File: config.mk
export PLATFORM = ihp-sg13g2
export DESIGN_NAME = spi_flash_loader
export DESIGN_NICKNAME = d
export VERILOG_FILES = /design/src/rtl/spi_flash_loader.sv
export SDC_FILE = /design/constraint.sdc
export NUM_CORES = 1
export LEC_CHECK = 0
export BUFFER_PORTS_ARGS = -buffer_cell sg13g2_buf_2
export CAP_MARGIN = 20
export CORE_MARGIN = 25
export CORE_UTILIZATION = 56
export DETAILED_ROUTE_END_ITERATION = 8
export PLACE_DENSITY = 0.91
export SYNTH_ARGS = -nofsm -noshare
export SYNTH_HDL_FRONTEND = slang
export SYNTH_SLANG_ARGS = --single-unit
File: constraint.sdc
create_clock -name clk -period 2.25 [get_ports clk]
set_clock_uncertainty 0.15 [all_clocks]
set_input_delay 0.1125 -clock clk [delete_from_list [all_inputs] [get_ports clk]]
set_output_delay 0.1125 -clock clk [all_outputs]
set_load 0.01 [all_outputs]
File: src/rtl/spi_flash_loader.sv
`default_nettype none
// ============================================================================
// Module   : spi_flash_loader
// Purpose  : Boot sequencer. Drives an SPI peripheral over its register port
//            to issue a serial-flash READ (0x03) at FLASH_ADDR and streams
//            BYTES received bytes into a local memory write port.
// Revision : 1.0 - initial release
// ============================================================================
module spi_flash_loader #(
  parameter int          BYTES      = 256,
  parameter logic [23:0] FLASH_ADDR = 24'h000000,
  parameter int          MEM_AW     = 16,
  parameter int          TIMEOUT    = 4095
) (
  input  logic              clk,
  input  logic              n_rst,
  input  logic              start,
  output logic              busy,
  output logic              done,
  output logic              err,
  output logic              spi_ren,
  output logic [2:0]        spi_raddr,
  input  logic [7:0]        spi_rdata,
  output logic              spi_wen,
  output logic [2:0]        spi_waddr,
  output logic [7:0]        spi_wdata,
  output logic              mem_we,
  output logic [MEM_AW-1:0] mem_addr,
  output logic [7:0]        mem_wdata
);

  localparam logic [11:0] C_TO_LIM    = 12'(TIMEOUT);
  localparam logic [15:0] C_BYTES_LIM = 16'(BYTES);
  localparam logic [2:0]  C_REG_DATA  = 3'h0;
  localparam logic [2:0]  C_REG_STAT  = 3'h1;
  localparam logic [2:0]  C_REG_CTRL  = 3'h2;

  typedef enum logic [3:0] {
    IDLE     = 4'd0,
    CS_ON    = 4'd1,
    SEND     = 4'd2,
    POLL_REQ = 4'd3,
    POLL_CHK = 4'd4,
    GET_REQ  = 4'd5,
    GET_CHK  = 4'd6,
    STORE    = 4'd7,
    CS_OFF   = 4'd8,
    FIN      = 4'd9
  } state_t;

  state_t             state_q, state_d;
  logic [1:0]         hdr_idx_q, hdr_idx_d;
  logic               hdr_done_q, hdr_done_d;
  logic [15:0]        pay_idx_q, pay_idx_d;
  logic [11:0]        poll_q, poll_d;
  logic               err_q, err_d;
  logic               busy_q, busy_d;
  logic               done_q, done_d;
  logic               spi_ren_q, spi_ren_d;
  logic [2:0]         spi_raddr_q, spi_raddr_d;
  logic               spi_wen_q, spi_wen_d;
  logic [2:0]         spi_waddr_q, spi_waddr_d;
  logic [7:0]         spi_wdata_q, spi_wdata_d;
  logic               mem_we_q, mem_we_d;
  logic [MEM_AW-1:0]  mem_addr_q, mem_addr_d;
  logic [7:0]         mem_wdata_q, mem_wdata_d;
  logic [7:0]         w_hdr_byte;

  // Header byte selected by the header index that will be current in SEND.
  always_comb begin
    w_hdr_byte = 8'h03;
    case (hdr_idx_d)
      2'd0:    w_hdr_byte = 8'h03;
      2'd1:    w_hdr_byte = FLASH_ADDR[23:16];
      2'd2:    w_hdr_byte = FLASH_ADDR[15:8];
      default: w_hdr_byte = FLASH_ADDR[7:0];
    endcase
  end

  // Next-state and counter logic.
  always_comb begin
    state_d    = state_q;
    hdr_idx_d  = hdr_idx_q;
    hdr_done_d = hdr_done_q;
    pay_idx_d  = pay_idx_q;
    poll_d     = poll_q;
    err_d      = err_q;
    case (state_q)
      IDLE: begin
        if (start) begin
          state_d    = CS_ON;
          err_d      = 1'b0;
          hdr_idx_d  = 2'd0;
          hdr_done_d = 1'b0;
          pay_idx_d  = 16'd0;
          poll_d     = 12'd0;
        end
      end
      CS_ON:    state_d = SEND;
      SEND:     state_d = POLL_REQ;
      POLL_REQ: state_d = POLL_CHK;
      POLL_CHK: begin
        if (spi_rdata[0]) begin
          poll_d = (poll_q >= C_TO_LIM) ? C_TO_LIM : poll_q + 12'd1;
          if (poll_d == C_TO_LIM) begin
            err_d   = 1'b1;
            state_d = CS_OFF;
          end else begin
            state_d = POLL_REQ;
          end
        end else begin
          poll_d = 12'd0;
          if (!hdr_done_q) begin
            // Last header byte acknowledged: next SEND is the first dummy byte.
            if (hdr_idx_q == 2'd3) hdr_done_d = 1'b1;
            else                   hdr_idx_d  = hdr_idx_q + 2'd1;
            state_d = SEND;
          end else begin
            state_d = GET_REQ;
          end
        end
      end
      GET_REQ: state_d = GET_CHK;
      GET_CHK: state_d = STORE;
      STORE: begin
        pay_idx_d = pay_idx_q + 16'd1;
        state_d   = (pay_idx_d == C_BYTES_LIM) ? CS_OFF : SEND;
      end
      CS_OFF:  state_d = FIN;
      FIN:     state_d = IDLE;
      default: state_d = IDLE;
    endcase
  end

  // Outputs are decoded from the upcoming state so they register in step with it.
  always_comb begin
    busy_d      = (state_d != IDLE) && (state_d != FIN);
    done_d      = (state_d == FIN);
    spi_ren_d   = 1'b0;
    spi_raddr_d = 3'h0;
    spi_wen_d   = 1'b0;
    spi_waddr_d = 3'h0;
    spi_wdata_d = 8'h00;
    mem_we_d    = 1'b0;
    mem_addr_d  = '0;
    mem_wdata_d = 8'h00;
    case (state_d)
      CS_ON: begin
        spi_wen_d   = 1'b1;
        spi_waddr_d = C_REG_CTRL;
        spi_wdata_d = 8'h01;
      end
      SEND: begin
        spi_wen_d   = 1'b1;
        spi_waddr_d = C_REG_DATA;
        spi_wdata_d = hdr_done_d ? 8'h00 : w_hdr_byte;
      end
      POLL_REQ: begin
        spi_ren_d   = 1'b1;
        spi_raddr_d = C_REG_STAT;
      end
      GET_REQ: begin
        spi_ren_d   = 1'b1;
        spi_raddr_d = C_REG_DATA;
      end
      STORE: begin
        // Entered only from GET_CHK, where spi_rdata holds the received byte.
        mem_we_d    = 1'b1;
        mem_addr_d  = MEM_AW'(pay_idx_q);
        mem_wdata_d = spi_rdata;
      end
      CS_OFF: begin
        spi_wen_d   = 1'b1;
        spi_waddr_d = C_REG_CTRL;
        spi_wdata_d = 8'h00;
      end
      default: ;
    endcase
  end

  // State, counters and registered outputs.
  always_ff @(posedge clk or negedge n_rst) begin
    if (!n_rst) begin
      state_q     <= IDLE;
      hdr_idx_q   <= 2'd0;
      hdr_done_q  <= 1'b0;
      pay_idx_q   <= 16'd0;
      poll_q      <= 12'd0;
      err_q       <= 1'b0;
      busy_q      <= 1'b0;
      done_q      <= 1'b0;
      spi_ren_q   <= 1'b0;
      spi_raddr_q <= 3'h0;
      spi_wen_q   <= 1'b0;
      spi_waddr_q <= 3'h0;
      spi_wdata_q <= 8'h00;
      mem_we_q    <= 1'b0;
      mem_addr_q  <= '0;
      mem_wdata_q <= 8'h00;
    end else begin
      state_q     <= state_d;
      hdr_idx_q   <= hdr_idx_d;
      hdr_done_q  <= hdr_done_d;
      pay_idx_q   <= pay_idx_d;
      poll_q      <= poll_d;
      err_q       <= err_d;
      busy_q      <= busy_d;
      done_q      <= done_d;
      spi_ren_q   <= spi_ren_d;
      spi_raddr_q <= spi_raddr_d;
      spi_wen_q   <= spi_wen_d;
      spi_waddr_q <= spi_waddr_d;
      spi_wdata_q <= spi_wdata_d;
      mem_we_q    <= mem_we_d;
      mem_addr_q  <= mem_addr_d;
      mem_wdata_q <= mem_wdata_d;
    end
  end

  assign busy      = busy_q;
  assign done      = done_q;
  assign err       = err_q;
  assign spi_ren   = spi_ren_q;
  assign spi_raddr = spi_raddr_q;
  assign spi_wen   = spi_wen_q;
  assign spi_waddr = spi_waddr_q;
  assign spi_wdata = spi_wdata_q;
  assign mem_we    = mem_we_q;
  assign mem_addr  = mem_addr_q;
  assign mem_wdata = mem_wdata_q;

endmodule
`default_nettype wire

File: ihp-sg13g2_excerpts/config.mk
# Excerpt of ihp-sg13g2/config.mk
# The design's config.mk overrides what is set with ?=.
export DONT_USE_CELLS += \
sg13g2_lgcp_1 \
sg13g2_sighold \
sg13g2_slgcp_1 \
sg13g2_dfrbp_2
export IO_PLACER_V ?= Metal2
export IO_PLACER_H ?= Metal3
export MIN_ROUTING_LAYER    ?= Metal2
export MAX_ROUTING_LAYER    ?= Metal5
File: ihp-sg13g2_excerpts/tech.lef
# Excerpt of ihp-sg13g2/lef/sg13g2_tech.lef
LAYER Metal1
  TYPE ROUTING ;
  DIRECTION HORIZONTAL ;
  PITCH 0.42 ;
  WIDTH 0.16 ;
END Metal1
LAYER Metal2
  TYPE ROUTING ;
  DIRECTION VERTICAL ;
  PITCH 0.48 ;
  WIDTH 0.20 ;
END Metal2
LAYER Metal3
  TYPE ROUTING ;
  DIRECTION HORIZONTAL ;
  PITCH 0.42 ;
  WIDTH 0.20 ;
END Metal3
LAYER Metal4
  TYPE ROUTING ;
  DIRECTION VERTICAL ;
  PITCH 0.48 ;
  WIDTH 0.20 ;
END Metal4
LAYER Metal5
  TYPE ROUTING ;
  DIRECTION HORIZONTAL ;
  PITCH 0.42 ;
  WIDTH 0.20 ;
END Metal5
# Excerpt of ihp-sg13g2/lef/sg13g2_stdcell.lef
SITE CoreSite
  CLASS CORE ;
  SIZE 0.48 BY 3.78 ;
END CoreSite
File: ihp-sg13g2_excerpts/setRC.tcl
# Excerpt of ihp-sg13g2/setRC.tcl
# Resistance in kohm and capacitance in pF, per um of wire. Final timing uses extracted values instead.
set_layer_rc -layer Metal2 -resistance 2.53519E-03 -capacitance 1.69121E-04
set_layer_rc -layer Metal3 -resistance 1.54329E-03 -capacitance 1.82832E-04
set_layer_rc -layer Metal4 -resistance 6.31424E-04 -capacitance 1.66454E-04
set_layer_rc -layer Metal5 -resistance 6.84051E-04 -capacitance 8.57431E-05
set_wire_rc -signal -resistance 2.07259E-03 -capacitance 1.73072E-04
set_wire_rc -clock -resistance 2.48603E-03 -capacitance 1.44812E-04
File: ihp-sg13g2_excerpts/cells.lib
/* Excerpt of the cell library that the flow read, with its values unchanged. Cells: for some kinds
   of gate, the type with the most instances after synthesis of the first run. It also covers part
   of the worst setup path after layout of the first run. Some of that path's arcs have their delay
   table, in full. Of an arc's conditions, only those that set its delay on the path are kept. Other
   cells, attributes and tables are omitted. */
/* ihp-sg13g2/lib/sg13g2_stdcell_typ_1p20V_25C.lib */
library (sg13g2_stdcell_typ_1p20V_25C) {
  delay_model : table_lookup;
  capacitive_load_unit (1,pf);
  leakage_power_unit : "1pW";
  time_unit : "1ns";
  voltage_unit : "1V";
  nom_temperature : 25;
  nom_voltage : 1.2;
  operating_conditions (sg13g2_stdcell_typ_1p20V_25C) {
    process : 1;
    temperature : 25;
    voltage : 1.2;
  }
  lu_table_template (TIMING_DELAY_7x7ds1) {
    variable_1 : input_net_transition;
    variable_2 : total_output_net_capacitance;
  }
  cell (sg13g2_a221oi_1) {
    area : 14.5152;
    pin (Y) {
      direction : "output";
      function : "!((A1*A2)+(B1*B2)+C1)";
      timing () {
        related_pin : "C1";
        timing_sense : negative_unate;
        timing_type : combinational;
        when : "(!A1 * !A2 * B1 * !B2)";
        cell_rise (TIMING_DELAY_7x7ds1) {
          index_1 ("0.0186, 0.0966, 0.174, 0.3294, 0.6408, 1.263, 2.5074");
          index_2 ("0.001, 0.0234, 0.039, 0.0648, 0.108, 0.18, 0.3");
          values ( \
            "0.0608354, 0.227885, 0.341697, 0.529318, 0.843513, 1.36626, 2.23792", \
            "0.0892334, 0.26018, 0.37449, 0.563122, 0.87719, 1.40026, 2.27207", \
            "0.109292, 0.292247, 0.406441, 0.594483, 0.909389, 1.43285, 2.30499", \
            "0.137198, 0.353747, 0.473468, 0.66322, 0.977477, 1.50082, 2.3732", \
            "0.175883, 0.451569, 0.591102, 0.796462, 1.11776, 1.64131, 2.51338", \
            "0.228116, 0.588272, 0.763505, 1.01112, 1.37087, 1.91693, 2.78838", \
            "0.29925, 0.771963, 1.00366, 1.3207, 1.76815, 2.39893, 3.33436" \
          );
        }
      }
    }
    pin (A1) {
      direction : "input";
      capacitance : 0.00296655;
    }
    pin (A2) {
      direction : "input";
      capacitance : 0.00300247;
    }
    pin (B1) {
      direction : "input";
      capacitance : 0.00292453;
    }
    pin (B2) {
      direction : "input";
      capacitance : 0.00302059;
    }
    pin (C1) {
      direction : "input";
      capacitance : 0.0028559;
    }
  }
  cell (sg13g2_and2_1) {
    area : 9.072;
    cell_leakage_power : 137.61;
    pin (X) {
      direction : "output";
      function : "(A*B)";
    }
    pin (A) {
      direction : "input";
      capacitance : 0.00254256;
    }
    pin (B) {
      direction : "input";
      capacitance : 0.00253612;
    }
  }
  cell (sg13g2_buf_1) {
    area : 7.2576;
    cell_leakage_power : 110.317;
    pin (X) {
      direction : "output";
      function : "A";
    }
    pin (A) {
      direction : "input";
      capacitance : 0.00226339;
    }
  }
  cell (sg13g2_dfrbpq_1) {
    area : 48.9888;
    cell_leakage_power : 510.516;
    pin (Q) {
      direction : "output";
      function : "IQ";
      timing () {
        related_pin : "CLK";
        timing_sense : non_unate;
        timing_type : rising_edge;
        cell_rise (TIMING_DELAY_7x7ds1) {
          index_1 ("0.0186, 0.0966, 0.174, 0.3294, 0.6408, 1.263, 2.5074");
          index_2 ("0.001, 0.0234, 0.039, 0.0648, 0.108, 0.18, 0.3");
          values ( \
            "0.156312, 0.221556, 0.264872, 0.336742, 0.456284, 0.655461, 0.98727", \
            "0.193883, 0.259702, 0.303134, 0.374646, 0.494267, 0.693571, 1.02603", \
            "0.219552, 0.28525, 0.328671, 0.400172, 0.519756, 0.718981, 1.05283", \
            "0.258003, 0.323679, 0.367198, 0.438686, 0.558207, 0.75734, 1.0894", \
            "0.313349, 0.378983, 0.422406, 0.494019, 0.613563, 0.812697, 1.14462", \
            "0.389671, 0.455303, 0.498808, 0.570266, 0.689911, 0.889149, 1.22102", \
            "0.492522, 0.55849, 0.601935, 0.673454, 0.793027, 0.992345, 1.32417" \
          );
        }
      }
    }
    pin (CLK) {
      direction : "input";
      capacitance : 0.00276968;
    }
    pin (D) {
      direction : "input";
      capacitance : 0.00141962;
    }
    pin (RESET_B) {
      direction : "input";
      capacitance : 0.00508666;
    }
    ff (IQ,IQN) {
      clear : "RESET_B'";
      clocked_on : "CLK";
      next_state : "D";
    }
  }
  cell (sg13g2_nand2b_1) {
    area : 9.072;
    pin (Y) {
      direction : "output";
      function : "!(!A_N*B)";
      timing () {
        related_pin : "A_N";
        timing_sense : positive_unate;
        timing_type : combinational;
        cell_fall (TIMING_DELAY_7x7ds1) {
          index_1 ("0.0186, 0.0966, 0.174, 0.3294, 0.6408, 1.263, 2.5074");
          index_2 ("0.001, 0.0234, 0.039, 0.0648, 0.108, 0.18, 0.3");
          values ( \
            "0.0626503, 0.158686, 0.222765, 0.32854, 0.505194, 0.799829, 1.29049", \
            "0.0948581, 0.191487, 0.25572, 0.361616, 0.538731, 0.83314, 1.32399", \
            "0.11484, 0.211766, 0.276001, 0.381948, 0.558875, 0.853438, 1.34449", \
            "0.142651, 0.240671, 0.305152, 0.411212, 0.588038, 0.882696, 1.37386", \
            "0.179495, 0.280579, 0.34457, 0.450354, 0.627321, 0.922105, 1.41301", \
            "0.224471, 0.333789, 0.397423, 0.502937, 0.67897, 0.973889, 1.46451", \
            "0.27708, 0.403655, 0.467955, 0.573956, 0.750569, 1.04411, 1.53455" \
          );
        }
      }
    }
    pin (A_N) {
      direction : "input";
      capacitance : 0.00224218;
    }
    pin (B) {
      direction : "input";
      capacitance : 0.00302537;
    }
  }
  cell (sg13g2_o21ai_1) {
    area : 9.072;
    cell_leakage_power : 126.64;
    pin (Y) {
      direction : "output";
      function : "!((A1+A2)*B1)";
    }
    pin (A1) {
      direction : "input";
      capacitance : 0.00337155;
    }
    pin (A2) {
      direction : "input";
      capacitance : 0.0033406;
    }
    pin (B1) {
      direction : "input";
      capacitance : 0.00320963;
    }
  }
}
---- After elaboration in Yosys (flattened, before gate mapping) ----
Cells that the tools add are included.
word-level totals
  flip-flop bits (word level) ............. 79
  output and inout port bits .............. 44
  logic and storage cells ................. 90
operators by class
  muxes and demuxes ....................... 36
  order comparisons ....................... 1
  reduce and logical (&&, ||, !) cells .... 12
  equal/unequal tests ..................... 22
  add/sub/neg operators ................... 3
operators by type and width
  cell                     number
  $mux W12                 3
  $pmux W4 S9              1
  $mux W16                 2
  $pmux W16 S2             1
  $eq A4 B3 Y1 const B     6
  $pmux W12 S2             1
  $add A16 B1 Y16 const B  1
  $eq A16 B9 Y1 const B    1
  $eq A4 B2 Y1 const B     4
  $mux W4                  4
  $mux W8                  2
  $pmux W8 S2              1
  $add A12 B1 Y12 const B  1
  $eq A12 B12 Y1 const B   1
  $eq A4 B4 Y1 const B     3
  $ge A12 B12 Y1 const B   1
  $mux W2                  6
  $mux W1                  11
  $eq A4 B1 Y1 const B     2
  $ne A2 B2 Y1 const B     3
  $logic_not A4 Y1         1
  $ne A4 B4 Y1 const B     1
  $pmux W1 S2              2
  $pmux W2 S2              1
  11 further kinds         14

---- Longest topological paths before layout ----
Gate-level depths: netlist of the first run.
  depth in word-level cells ............... 9
  depth in mapped cells ................... 9
  depth with buffers taken out ............ 7

---- Least setup slack after synthesis of the first run ----
OpenSTA, ideal clock, no wires.
  kind .................................... register -> register
  start ................................... register poll_q[0]
  end ..................................... register busy_q, in the netlist busy
  setup slack ............................. 0.585 ns
  data required time ...................... 1.973 ns
  path buffers ............................ 1
  data arrival time ....................... 1.388 ns
  cell stages (with the launch flop) ...... 8
  setup time .............................. 0.127 ns
  period minus slack after synthesis ...... 1.665 ns
  cells stage by stage .................... dfrbpq_1 nand4_1 or4_1 buf_4 a221oi_1 o21ai_1 nor4_1 nor2_1
on the way
  word-level cells in the longest chain between the ends .. 8
  elaborated cells on any way between the ends .. 10
  classes of those cells .................. 1 x add/sub; 1 x order compare; 2 x eq/ne; 4 x mux; 2 x reduce/logical
RTL lines
  item                                                       RTL line  text
  start, declared                                            55        logic [11:0] poll_q, poll_d;
  start signal, assigned                                     205       poll_q <= poll_d;
  $add A12 B1 Y12 / $ge A12 B12 Y1 (equally long branches)   104       poll_d = (poll_q >= C_TO_LIM) ? C_TO_LIM : poll_q + 12'd1;
  $mux W12 *                                                 104
  $eq A12 B12 Y1 *                                           105       if (poll_d == C_TO_LIM) begin
  $mux W4 *                                                  105
  $mux W4 *                                                  103       if (spi_rdata[0]) begin
  $pmux W4 S9 *                                              88        case (state_q)
  via state_d[0]                                             51        state_t state_q, state_d;
  $ne A4 B4 Y1 / $reduce_bool A4 Y1 (equally long branches)  137       busy_d = (state_d != IDLE) && (state_d != FIN);
  $logic_and A1 B1 Y1 *                                      137
  via busy_d                                                 57        logic busy_q, busy_d;
  end signal, assigned                                       207       busy_q <= busy_d;
  end, declared                                              57
The timed path passes the listed nets; every way through them passes the cells marked *.
A chain may end at the register's enable or synchronous reset.

---- Worst setup path after layout of the first run ----
  start ................................... register poll_q[0]
  end ..................................... register spi_wdata_q[0], in the netlist spi_wdata[0]
on the way
  word-level cells in the longest chain between the ends .. 8
  elaborated cells on any way between the ends .. 10
  classes of those cells .................. 1 x add/sub; 1 x order compare; 3 x eq/ne; 5 x mux
RTL lines
  item                                                      RTL line  text
  $add A12 B1 Y12 / $ge A12 B12 Y1 (equally long branches)  104
  $mux W12 *                                                104
  $eq A12 B12 Y1 *                                          105
  $mux W4 *                                                 105
  $mux W4 *                                                 103
  $pmux W4 S9 *                                             88
  via state_d[0]                                            51
  $eq A4 B2 Y1 / $eq A4 B1 Y1 (equally long branches)       147       case (state_d)
  $pmux W8 S2 *                                             147
  via spi_wdata_d[0]                                        63        logic [7:0] spi_wdata_q, spi_wdata_d;
  end signal, assigned                                      213       spi_wdata_q <= spi_wdata_d;
  end, declared                                             63
Marks and branches as above.

---- Use of the excerpt's cells after synthesis of the first run ----
instances and area
  cell type         number  area of all instances (µm²)
  dfrbpq_1          69      3380.2
  o21ai_1           47      426.4
  and2_1            31      281.2
  buf_1             24      174.2
  nand2b_1          6       54.4
  a221oi_1          1       14.5
  other types (20)  160     1431.2
  all cells         338     5762.2

---- Cell delays on the worst setup path of the routed design of the first run ----
Loads are pin plus wire capacitance. Wire resistance can move a delay away from a plain table lookup.
start of the path
  kind .................................... register -> register
  launch clock arrival .................... 0.3382 ns
arc by arc
  cell type  arc       transitions   input wire delay (ns)  input transition (ns)  load capacitance (pF)  cell delay (ns)
  dfrbpq_1   CLK to Q  rise to rise  0.0000                 0.0323                 0.0328                 0.2542
  nand4_1    B to Y    rise to fall  0.0003                 0.1384                 0.0195                 0.2645
  nor3_1     C to Y    fall to rise  0.0004                 0.2460                 0.0153                 0.2579
  a22oi_1    B1 to Y   rise to fall  0.0001                 0.2504                 0.0060                 0.1217
  a221oi_1   C1 to Y   fall to rise  0.0001                 0.0886                 0.0259                 0.2746
  o21ai_1    A1 to Y   rise to fall  0.0005                 0.3749                 0.0233                 0.2647
  nand2b_1   A_N to Y  fall to fall  0.0002                 0.1905                 0.0094                 0.1543
  o21ai_1    A2 to Y   fall to rise  0.0000                 0.0761                 0.0027                 0.0928
end of the path
  data arrival time ....................... 2.0244 ns
  data required time ...................... 2.3092 ns
  setup slack ............................. 0.2847 ns

==> results of run 1 <==
[registers in the layout, indices dropped and copies added (netlist names)]
signal,flops
mem_addr,16
done,1
state_q,4
hdr_done_q,1
spi_wen,1
poll_q,12
spi_raddr,1
spi_ren,1
spi_wdata,2
spi_waddr,1
hdr_idx_q,2
err,1
mem_wdata,8
mem_we,1
pay_idx_q,16
busy,1
[worst paths after layout]
check                                          start                endpoint  slack (ps)  cells after the start
min in group asynchronous                      n_rst  mem_addr[10]$_DFF_PN0_         250                      2
min reg2reg                pay_idx_q[15]$_DFFE_PN0P_  mem_addr[15]$_DFF_PN0_         160                      1
min                                            start  spi_waddr[1]$_DFF_PN0_          40                      4
max in group asynchronous                      n_rst  hdr_idx_q[0]$_DFF_PN0_        1060                      5
max                            poll_q[0]$_DFFE_PN0P_  spi_wdata[0]$_DFF_PN0_         280                      7
max reg2reg                    poll_q[0]$_DFFE_PN0P_  spi_wdata[0]$_DFF_PN0_         280                      7
[cells by family after synthesis]
kind of cell | Yosys count
compound gates | 89
xor+xnor | 4
buf+inv | 49
flops | 69
other cells | 1
simple gates | 126
[synth_stat cells]
| master | count | area (µm²) |
|---|---|---|
| xnor2_1 | 3 | 43.5 |
| nand2b_1 | 6 | 54.4 |
| nor2_1 | 19 | 138 |
| or2_1 | 1 | 9.07 |
| nand2_1 | 19 | 138 |
| nor2b_1 | 3 | 27.2 |
| a21o_1 | 10 | 127 |
| o21ai_1 | 47 | 426 |
| and4_1 | 1 | 14.5 |
| buf_1 | 24 | 174 |
| xor2_1 | 1 | 14.5 |
| nand3b_1 | 1 | 12.7 |
| inv_1 | 24 | 131 |
| and2_1 | 31 | 281 |
| or4_1 | 1 | 14.5 |
| a22oi_1 | 10 | 108 |
| a21oi_1 | 21 | 191 |
| tielo | 1 | 7.26 |
| nor4_1 | 7 | 76.2 |
| nand3_1 | 17 | 154 |
| nor3_1 | 8 | 72.6 |
| buf_4 | 1 | 14.5 |
| a221oi_1 | 1 | 14.5 |
| dfrbpq_1 | 69 | 3380 |
| nand4_1 | 8 | 87.1 |
| and3_1 | 4 | 50.8 |
[layer usage]
layer	global-route usage	share of wire	routed length (µm)
Metal2	0.180	0.54	5700
Metal3	0.0908	0.41	4310
Metal4	0	0.052	554
Metal5	0	0	0
[final cells by class]
class	count	area (µm²)
multi-input combinational	219	2060
fill	454	3090
clock inverter	11	59.9
sequential	69	3380
inverter	24	131
clock buffer	17	392
timing repair buffer	78	729
tie	10	72.6
[stage by stage]
step	cells	utilization	setup slack [ps]	instance area, µm²	hold slack (ps)
after floorplan	347	-	585	5830	49.0
after global placement	391	0.628	458	6220	113
after detailed placement	391	0.628	355	6220	116
after CTS	428	0.688	343	6820	32.7
after global routing	428	0.688	97.8	6820	48.5
final	428	0.688	285	6820	36.9
[repair_timing]
item	in CTS	in global routing
hold buffers	9	0
endpoints found under the setup margin	0	0
endpoints found under the hold margin	16	0
[worst min-delay path, stage by stage]
cell and delay (ps):
buf_2 70, nand3b_1 50, buf_1 180, o21ai_1 70
[power by group through the flow]
| stage | logic (mW) | clock network (mW) | registers (mW) |
|---|---|---|---|
| 2_1_floorplan | 0.450 | 0 | 2.03 |
| 3_3_place_gp | 0.625 | 0 | 2.04 |
| 3_5_place_dp | 0.656 | 0 | 2.05 |
| 4_1_cts | 0.671 | 0.900 | 2.04 |
| 5_1_grt | 0.760 | 0.964 | 2.06 |
| 6_report | 0.671 | 0.889 | 2.04 |
==> reports/results.ini, run 1 <==
[clock_tree]
cts_tree = built
cts_max_level = 4
cts_setup_buffers = 0
clockBufferDepth = 2
post_cts_resized = 0
cts_made_buffers = 17
clk_pin_slew_ps = 30
root_buffer = buf_4
clk_latency_ps = 340
cts.sinks = 69

[job]
maxCapViolCount = 0

[cells_and_area]
area_delta_synth_final_pct = 18.4
drive_gt1_frac = 0.145
nNetsFinal = 430
diodes = 0
final_common_cell = dfrbpq_1
final_cell_mix = dfrbpq_1, o21ai_1, buf_2

[logic_synthesis]
syn_inst = 338
yosys_warnings = 1
ys_types = 26
synth_compound_area_frac = 0.150
synth_area_mm2 = 0.00576
avgSynthCellArea_um2 = 17.0
synth-seq-cells = 69
synth-xor-area-share = 0.0101
synth_comb_area_leader = simple AND/OR/NAND/NOR gates
synth-simple-area-share = 0.196
synth_mux_area_frac = 0
ys_seq_area_frac = 0.587

[pwr]
p_leak_nw = 237
swShare = 0.239
p_sw_mw = 0.859
ir_drop_v = 0.00825
p_int_mw = 2.74
p_total_mw = 3.60
pwr-share-clk = 0.247
powerDensity_mw_per_mm2 = 528
seqPwrFrac = 0.566
p_comb_frac = 0.187

[setup_path]
cp_data_required_time_ps = 2310
critPathTopFamily = compound AO/OA/AOI/OAI gates
crit_top_cell = o21ai_1
critical_path.max_stage_delay_ps = 270
crit_slowest_cell = a221oi_1
path_cells = nand4_1 > nor3_1 > a22oi_1 > a221oi_1 > o21ai_1 > nand2b_1 > o21ai_1
start_kind = register
end_kind = register
critical_path.max_fanout = 8
arrival_ps = 2020
path_buf_inv = 0
crit_type = reg -> reg

[floorplan]
tap_cells = 0
fp.dieH_um = 151
die_area_mm2 = 0.0229
coreArea_mm2 = 0.00991
io_pins = 55
dieWidth_um = 151
start_util = 0.582
fp-row-count = 26

[routing]
drt_iter0_drc = 379
postRouteAntennaNets = 0
firstDrtPassIters = 4
wirelength_mm = 10.6
drt_drc_violations_left = 0
viasPerCell = 6.22
vias = 2664
drt-wirelength-per-cell_um = 24.7

[worst_hold_path]
hold_path.class = in -> reg

[status]
violations = fanout limit
status = complete, but fails checks

[grt]
grt_start_max_net_pins = 17
antenna_found_initial = 0
grt_overflow = 0
grt_first_pass_wirelength_mm = 17.1
grt_usage = 0.0650
grt_pass1_vias = 2591

[sta]
drv_fanout = 1
hold_viol_final = 0
finalCriticalPeriod_ps = 1970
setup_viol = 0
rsz0062_at_grt = no
worst_pin_slew_ps = 500
timing.final.max_slew_violations = 0
tns_ps = 0
max-slew-margin-rel = 0.801
fmax_mhz = 509
fin_crit_sh = 0.873

[placement]
gp_congestion = 0.530
dp_hpwl_mm = 7.79
io_buffers = 44

Power figures use the tool's default switching activity.
==> inputs of run 2 (changes only) <==
--- a/config.mk
+++ b/config.mk
@@ -10,6 +10,7 @@
 export CORE_MARGIN = 25
 export CORE_UTILIZATION = 56
 export DETAILED_ROUTE_END_ITERATION = 8
+export GPL_ROUTABILITY_DRIVEN = 0
 export PLACE_DENSITY = 0.91
 export SYNTH_ARGS = -nofsm -noshare
 export SYNTH_HDL_FRONTEND = slang
==> constraint.sdc (replaced) <==
create_clock -name clk -period 2.1 [get_ports clk]
set_clock_uncertainty 0.15 [all_clocks]
set_input_delay 0.105 -clock clk [delete_from_list [all_inputs] [get_ports clk]]
set_output_delay 0.105 -clock clk [all_outputs]
set_load 0.01 [all_outputs]
==> run 2 against run 1 <==
Compared with the run above: the flow still finishes with violations (fanout limit); global-route usage hardly changed; clock-buffer cell count is the same; critical endpoint unchanged; power up 6.9%.
==> reports/results.ini, run 2 (synthesized netlist as in run 1, its figures left out) <==
[status]
status = complete, but fails checks
violations = fanout limit

[setup_path]
arrival_ps = 1820
r2r_start = poll_q[0]$_DFFE_PN0P_
crit_type = reg -> reg
crit_start = poll_q[0]$_DFFE_PN0P_
reg2reg_depth = 8
crit_top_cell = o21ai_1
critical_path.max_stage_delay_ps = 260
end_kind = register
critical_path.max_fanout = 8
r2r_slack_ps = 330
r2r_end = spi_wdata[0]$_DFF_PN0_
path_cells = nand4_1 > nor3_1 > a22oi_1 > a221oi_1 > buf_2 > o21ai_1 > nand2b_1 > o21ai_1
start_kind = register
crit_slowest_cell = dfrbpq_1
cp_data_required_time_ps = 2150
crit_end = spi_wdata[0]$_DFF_PN0_

[cells_and_area]
final_common_cell = dfrbpq_1
stdcell_area_mm2 = 0.00686
nNetsFinal = 436
area_delta_synth_final_pct = 19.1
diodes = 0
drive_gt1_frac = 0.143
final_cell_mix = dfrbpq_1, o21ai_1, buf_2

[grt]
grt.metal3_usage = 0.0942
metal4_usage = 0.00310
use_metal2 = 0.172
busiest_layer = Metal2
antenna_found_initial = 0
grt_start_max_net_pins = 17
grt_pass1_vias = 2603
grt_overflow = 0
grt_usage = 0.0651
grt_first_pass_wirelength_mm = 17.1

[routing]
postRouteAntennaNets = 0
drt-wirelength-per-cell_um = 24.8
viasPerCell = 6.19
firstDrtPassIters = 4
wirelength_mm = 10.8
drt_iter0_drc = 329
vias = 2688
drt_drc_violations_left = 0

[floorplan]
die_area_mm2 = 0.0229
tap_cells = 0
coreArea_mm2 = 0.00991
io_pins = 55
dieWidth_um = 151
fp-row-count = 26
fp.dieH_um = 151
start_util = 0.582

[placement]
preCtsSetupSlack_ps = 228
io_buffers = 44
dp_hpwl_mm = 7.84
place_area_mm2 = 0.00625

[clock_tree]
cts_made_buffers = 17
clockBufferDepth = 2
cts_tree = built
clk_latency_ps = 330
cts.sinks = 69
cts_max_level = 4
clk_pin_slew_ps = 30
root_buffer = buf_4

[sta]
hold_viol_final = 0
fin_crit_sh = 0.843
fmax_mhz = 565
timing.final.ws_setup_ps = 329
tns_ps = 0
drv_fanout = 1
worst_pin_slew_ps = 427
max-slew-margin-rel = 0.830
rsz0062_at_grt = no
finalCriticalPeriod_ps = 1770
setup_viol = 0
timing.final.max_slew_violations = 0

[pwr]
powerDensity_mw_per_mm2 = 561
p_total_mw = 3.85
ir_drop_v = 0.0115
p_leak_nw = 237

[worst_hold_path]
hold_path.class = in -> reg

[job]
maxCapViolCount = 0

[run 2: changes by cell type in the layout (fill, tap and decap cells not counted)]
cell   delta
buf_1     +6
[run 2: metal layers]
layer   routed length (µm)  part of all wire
Metal2                5680              0.53
Metal3                4460              0.41
Metal4                 621             0.058
Metal5                   0                 0
[run 2: worst max-delay path, delay by kind of cell, from the launching register on]
| family | cells | cell delay [ps] |
|---|---|---|
| DFF | 1 | 260 |
| and+or+nand+nor | 3 | 630 |
| buffers and inverters | 1 | 140 |
| AOI/OAI and AO/OA | 4 | 470 |
[run 2: area by class of cell]
class                      count  area (µm²)
clock buffer                  17         392
clock inverter                11        59.9
fill                         445        3040
inverter                      24         131
multi-input combinational    219        2060
sequential                    69        3380
tie                           10        72.6
timing repair buffer          84         773
[run 2: worst min-delay path by stage]
stage            startpoint                      to  slack, ps  depth (start not counted)
2_1_floorplan  spi_rdata[0]  mem_wdata[0]$_DFF_PN0_         40                          1
3_3_place_gp   spi_rdata[4]  mem_wdata[4]$_DFF_PN0_        110                          2
3_5_place_dp   spi_rdata[6]  mem_wdata[6]$_DFF_PN0_        110                          2
4_1_cts               start    state_q[0]$_DFF_PN0_         30                          5
5_1_grt               start  spi_waddr[1]$_DFF_PN0_         50                          4
6_report              start    state_q[0]$_DFF_PN0_         60                          5
[run 2: what timing repair did]
action	in CTS	in global routing
endpoints found under the hold margin	13	0
setup endpoints to repair	0	3
setup buffers	0	2
hold buffers	9	0
gates resized for setup	0	0
[run 2: power breakdown]
group / internal, mW / switching (mW)
clock: 0.589 / 0.361
combinational: 0.279 / 0.441
sequential: 2.07 / 0.106
[run 2: through the flow]
step                instances  hold slack (ps)   util
floorplan                 347             41.5      -
global placement          395              106  0.631
detailed placement        395              107  0.631
CTS                       432             34.8  0.691
global route              434             46.5  0.693
finish                    434             57.1  0.693
==> inputs of run 3 (changes only) <==
==> constraint.sdc (replaced) <==
create_clock -name clk -period 1.82 [get_ports clk]
set_clock_uncertainty 0.15 [all_clocks]
set_input_delay 0.091 -clock clk [delete_from_list [all_inputs] [get_ports clk]]
set_output_delay 0.091 -clock clk [all_outputs]
set_load 0.01 [all_outputs]
==> run 3 against run 2 <==
Compared with the run above: critical path depth is the same; the run ends with hold timing, fanout limit unresolved; largest power group unchanged; worst setup slack lost 230 ps; first-iteration DRC count grew 7.0%; utilization grew 0.66 points; combinational power grew 22%; critical endpoint is now spi_wen$_DFF_PN0_; cell area grew 0.95%.
==> reports/results.ini, run 3 (synthesized netlist as in run 1, its figures left out) <==
[placement]
dp_hpwl_mm = 8.26
preCtsSetupSlack_ps = 132
io_buffers = 44

[clock_tree]
cts_max_level = 4
clockBufferDepth = 2
clk_latency_ps = 330
cts.sinks = 69
clk_pin_slew_ps = 30
cts_made_buffers = 17
cts_tree = built
root_buffer = buf_4

[routing]
viasPerCell = 6.45
drt_drc_violations_left = 0
drt_iter0_drc = 352
wl_metal4_um = 699
firstDrtPassIters = 4
wl_metal2_mm = 5.98
vias = 2858
wl_metal3_mm = 4.62
postRouteAntennaNets = 0
drt-wirelength-per-cell_um = 25.5
highest_layer = Metal4
wirelength_mm = 11.3

[floorplan]
coreArea_mm2 = 0.00991
io_pins = 55
fp-row-count = 26
die_area_mm2 = 0.0229
fp.dieH_um = 151
dieWidth_um = 151
start_util = 0.582
tap_cells = 0

[pwr]
seqPwrFrac = 0.561
pwr-share-clk = 0.243
powerDensity_mw_per_mm2 = 649
p_int_mw = 3.41
ir_drop_v = 0.00650
p_sw_mw = 1.08
swShare = 0.241
p_comb_frac = 0.195
p_leak_nw = 236

[setup_path]
cp_data_required_time_ps = 1870
start_kind = register
arrival_ps = 1780
end_kind = register
critical_path.max_fanout = 7
crit_type = reg -> reg

[sta]
timing.final.max_slew_violations = 0
drv_fanout = 1
hold_slack_ps = -0.121
setup_viol = 0
finalCriticalPeriod_ps = 1720
fin_crit_sh = 0.947
hold_viol_final = 1
timing.final.ws_setup_ps = 96.6
worst_pin_slew_ps = 329
fmax_mhz = 580
max-slew-margin-rel = 0.869

[cells_and_area]
area_delta_synth_final_pct = 20.2
n_fill_cell = 426
nNetsFinal = 445
final_common_cell = dfrbpq_1
drive_gt1_frac = 0.144
diodes = 0
final_cell_mix = dfrbpq_1, o21ai_1, buf_2

[worst_hold_path]
hold_path.class = in -> async

[job]
maxCapViolCount = 0

[status]
violations = hold timing, fanout limit
status = complete, but fails checks

[grt]
grt_start_max_net_pins = 17
grt_pass1_vias = 2752
grt_overflow = 0
grt_first_pass_wirelength_mm = 17.9
antenna_found_initial = 0
grt_usage = 0.0675

## run 3: critical path, cell delays in order (launching register included)
cell and delay (ps):
dfrbpq_1 250, nand4_1 230, or4_1 270, a221oi_1 190, buf_2 150, o21ai_1 80
buf_1 110, a21oi_1 90, o21ai_1 70
## run 3: timing repair
action	4_1_cts	5_1_grt
endpoints found under the setup margin	0	3
gates resized for setup	0	3
hold buffers	8	0
hold endpoints to repair	16	0
setup buffers	0	2
## run 3: metal layers
| layer | up-vias | track usage |
|---|---|---|
| Metal5 | - | 0 |
| Metal4 | 0 | 0 |
| Metal3 | 171 | 0.0980 |
| Metal2 | 1282 | 0.182 |
| Metal1 | 1405 | - |
## run 3: metrics by stage
| step | std cells | power (mW) | setup TNS, ps | area, µm² | util |
|---|---|---|---|---|---|
| 2_1_floorplan | 347 | 3.07 | 0 | 5830 | - |
| 3_3_place_gp | 405 | 3.34 | 0 | 6320 | 0.638 |
| 3_5_place_dp | 405 | 3.40 | 0 | 6320 | 0.638 |
| 4_1_cts | 441 | 4.50 | 0 | 6900 | 0.697 |
| 5_1_grt | 443 | 4.71 | -20.7 | 6930 | 0.699 |
| 6_report | 443 | 4.49 | 0 | 6930 | 0.699 |
## run 3: path summary, 6_finish.rpt
check	startpoint	endpoint	slack [ps]	cells past startpoint
setup / recovery	poll_q[5]$_DFFE_PN0P_	spi_wen$_DFF_PN0_	100	8
hold reg to reg	pay_idx_q[3]$_DFFE_PN0P_	mem_addr[3]$_DFF_PN0_	160	1
min in group clk	start	spi_wdata[0]$_DFF_PN0_	50	4
setup reg to reg	poll_q[5]$_DFFE_PN0P_	spi_wen$_DFF_PN0_	100	8
max in group asynchronous	n_rst	mem_addr[9]$_DFF_PN0_	1210	3
hold / removal	n_rst	busy$_DFF_PN0_	-0.1	2
## run 3: layout make-up
cell class,instances,area [µm²],share of cell area
inverters,24,131,0.0189
tie cells,10,72.6,0.0105
flip-flops and latches,69,3380,0.488
clock buffers,17,392,0.0566
multi-input cells,219,2060,0.298
clock inverters,11,59.9,0.00864
repair buffers,93,829,0.120
## run 3: power by group through the flow
stage          combinational (mW)  sequential, mW  clock, mW
3_5_place_dp                0.856            2.54          0
5_1_grt                     0.985            2.55       1.17
3_3_place_gp                0.808            2.53          0
4_1_cts                     0.871            2.52       1.11
2_1_floorplan               0.556            2.51          0
6_report                    0.878            2.52       1.09
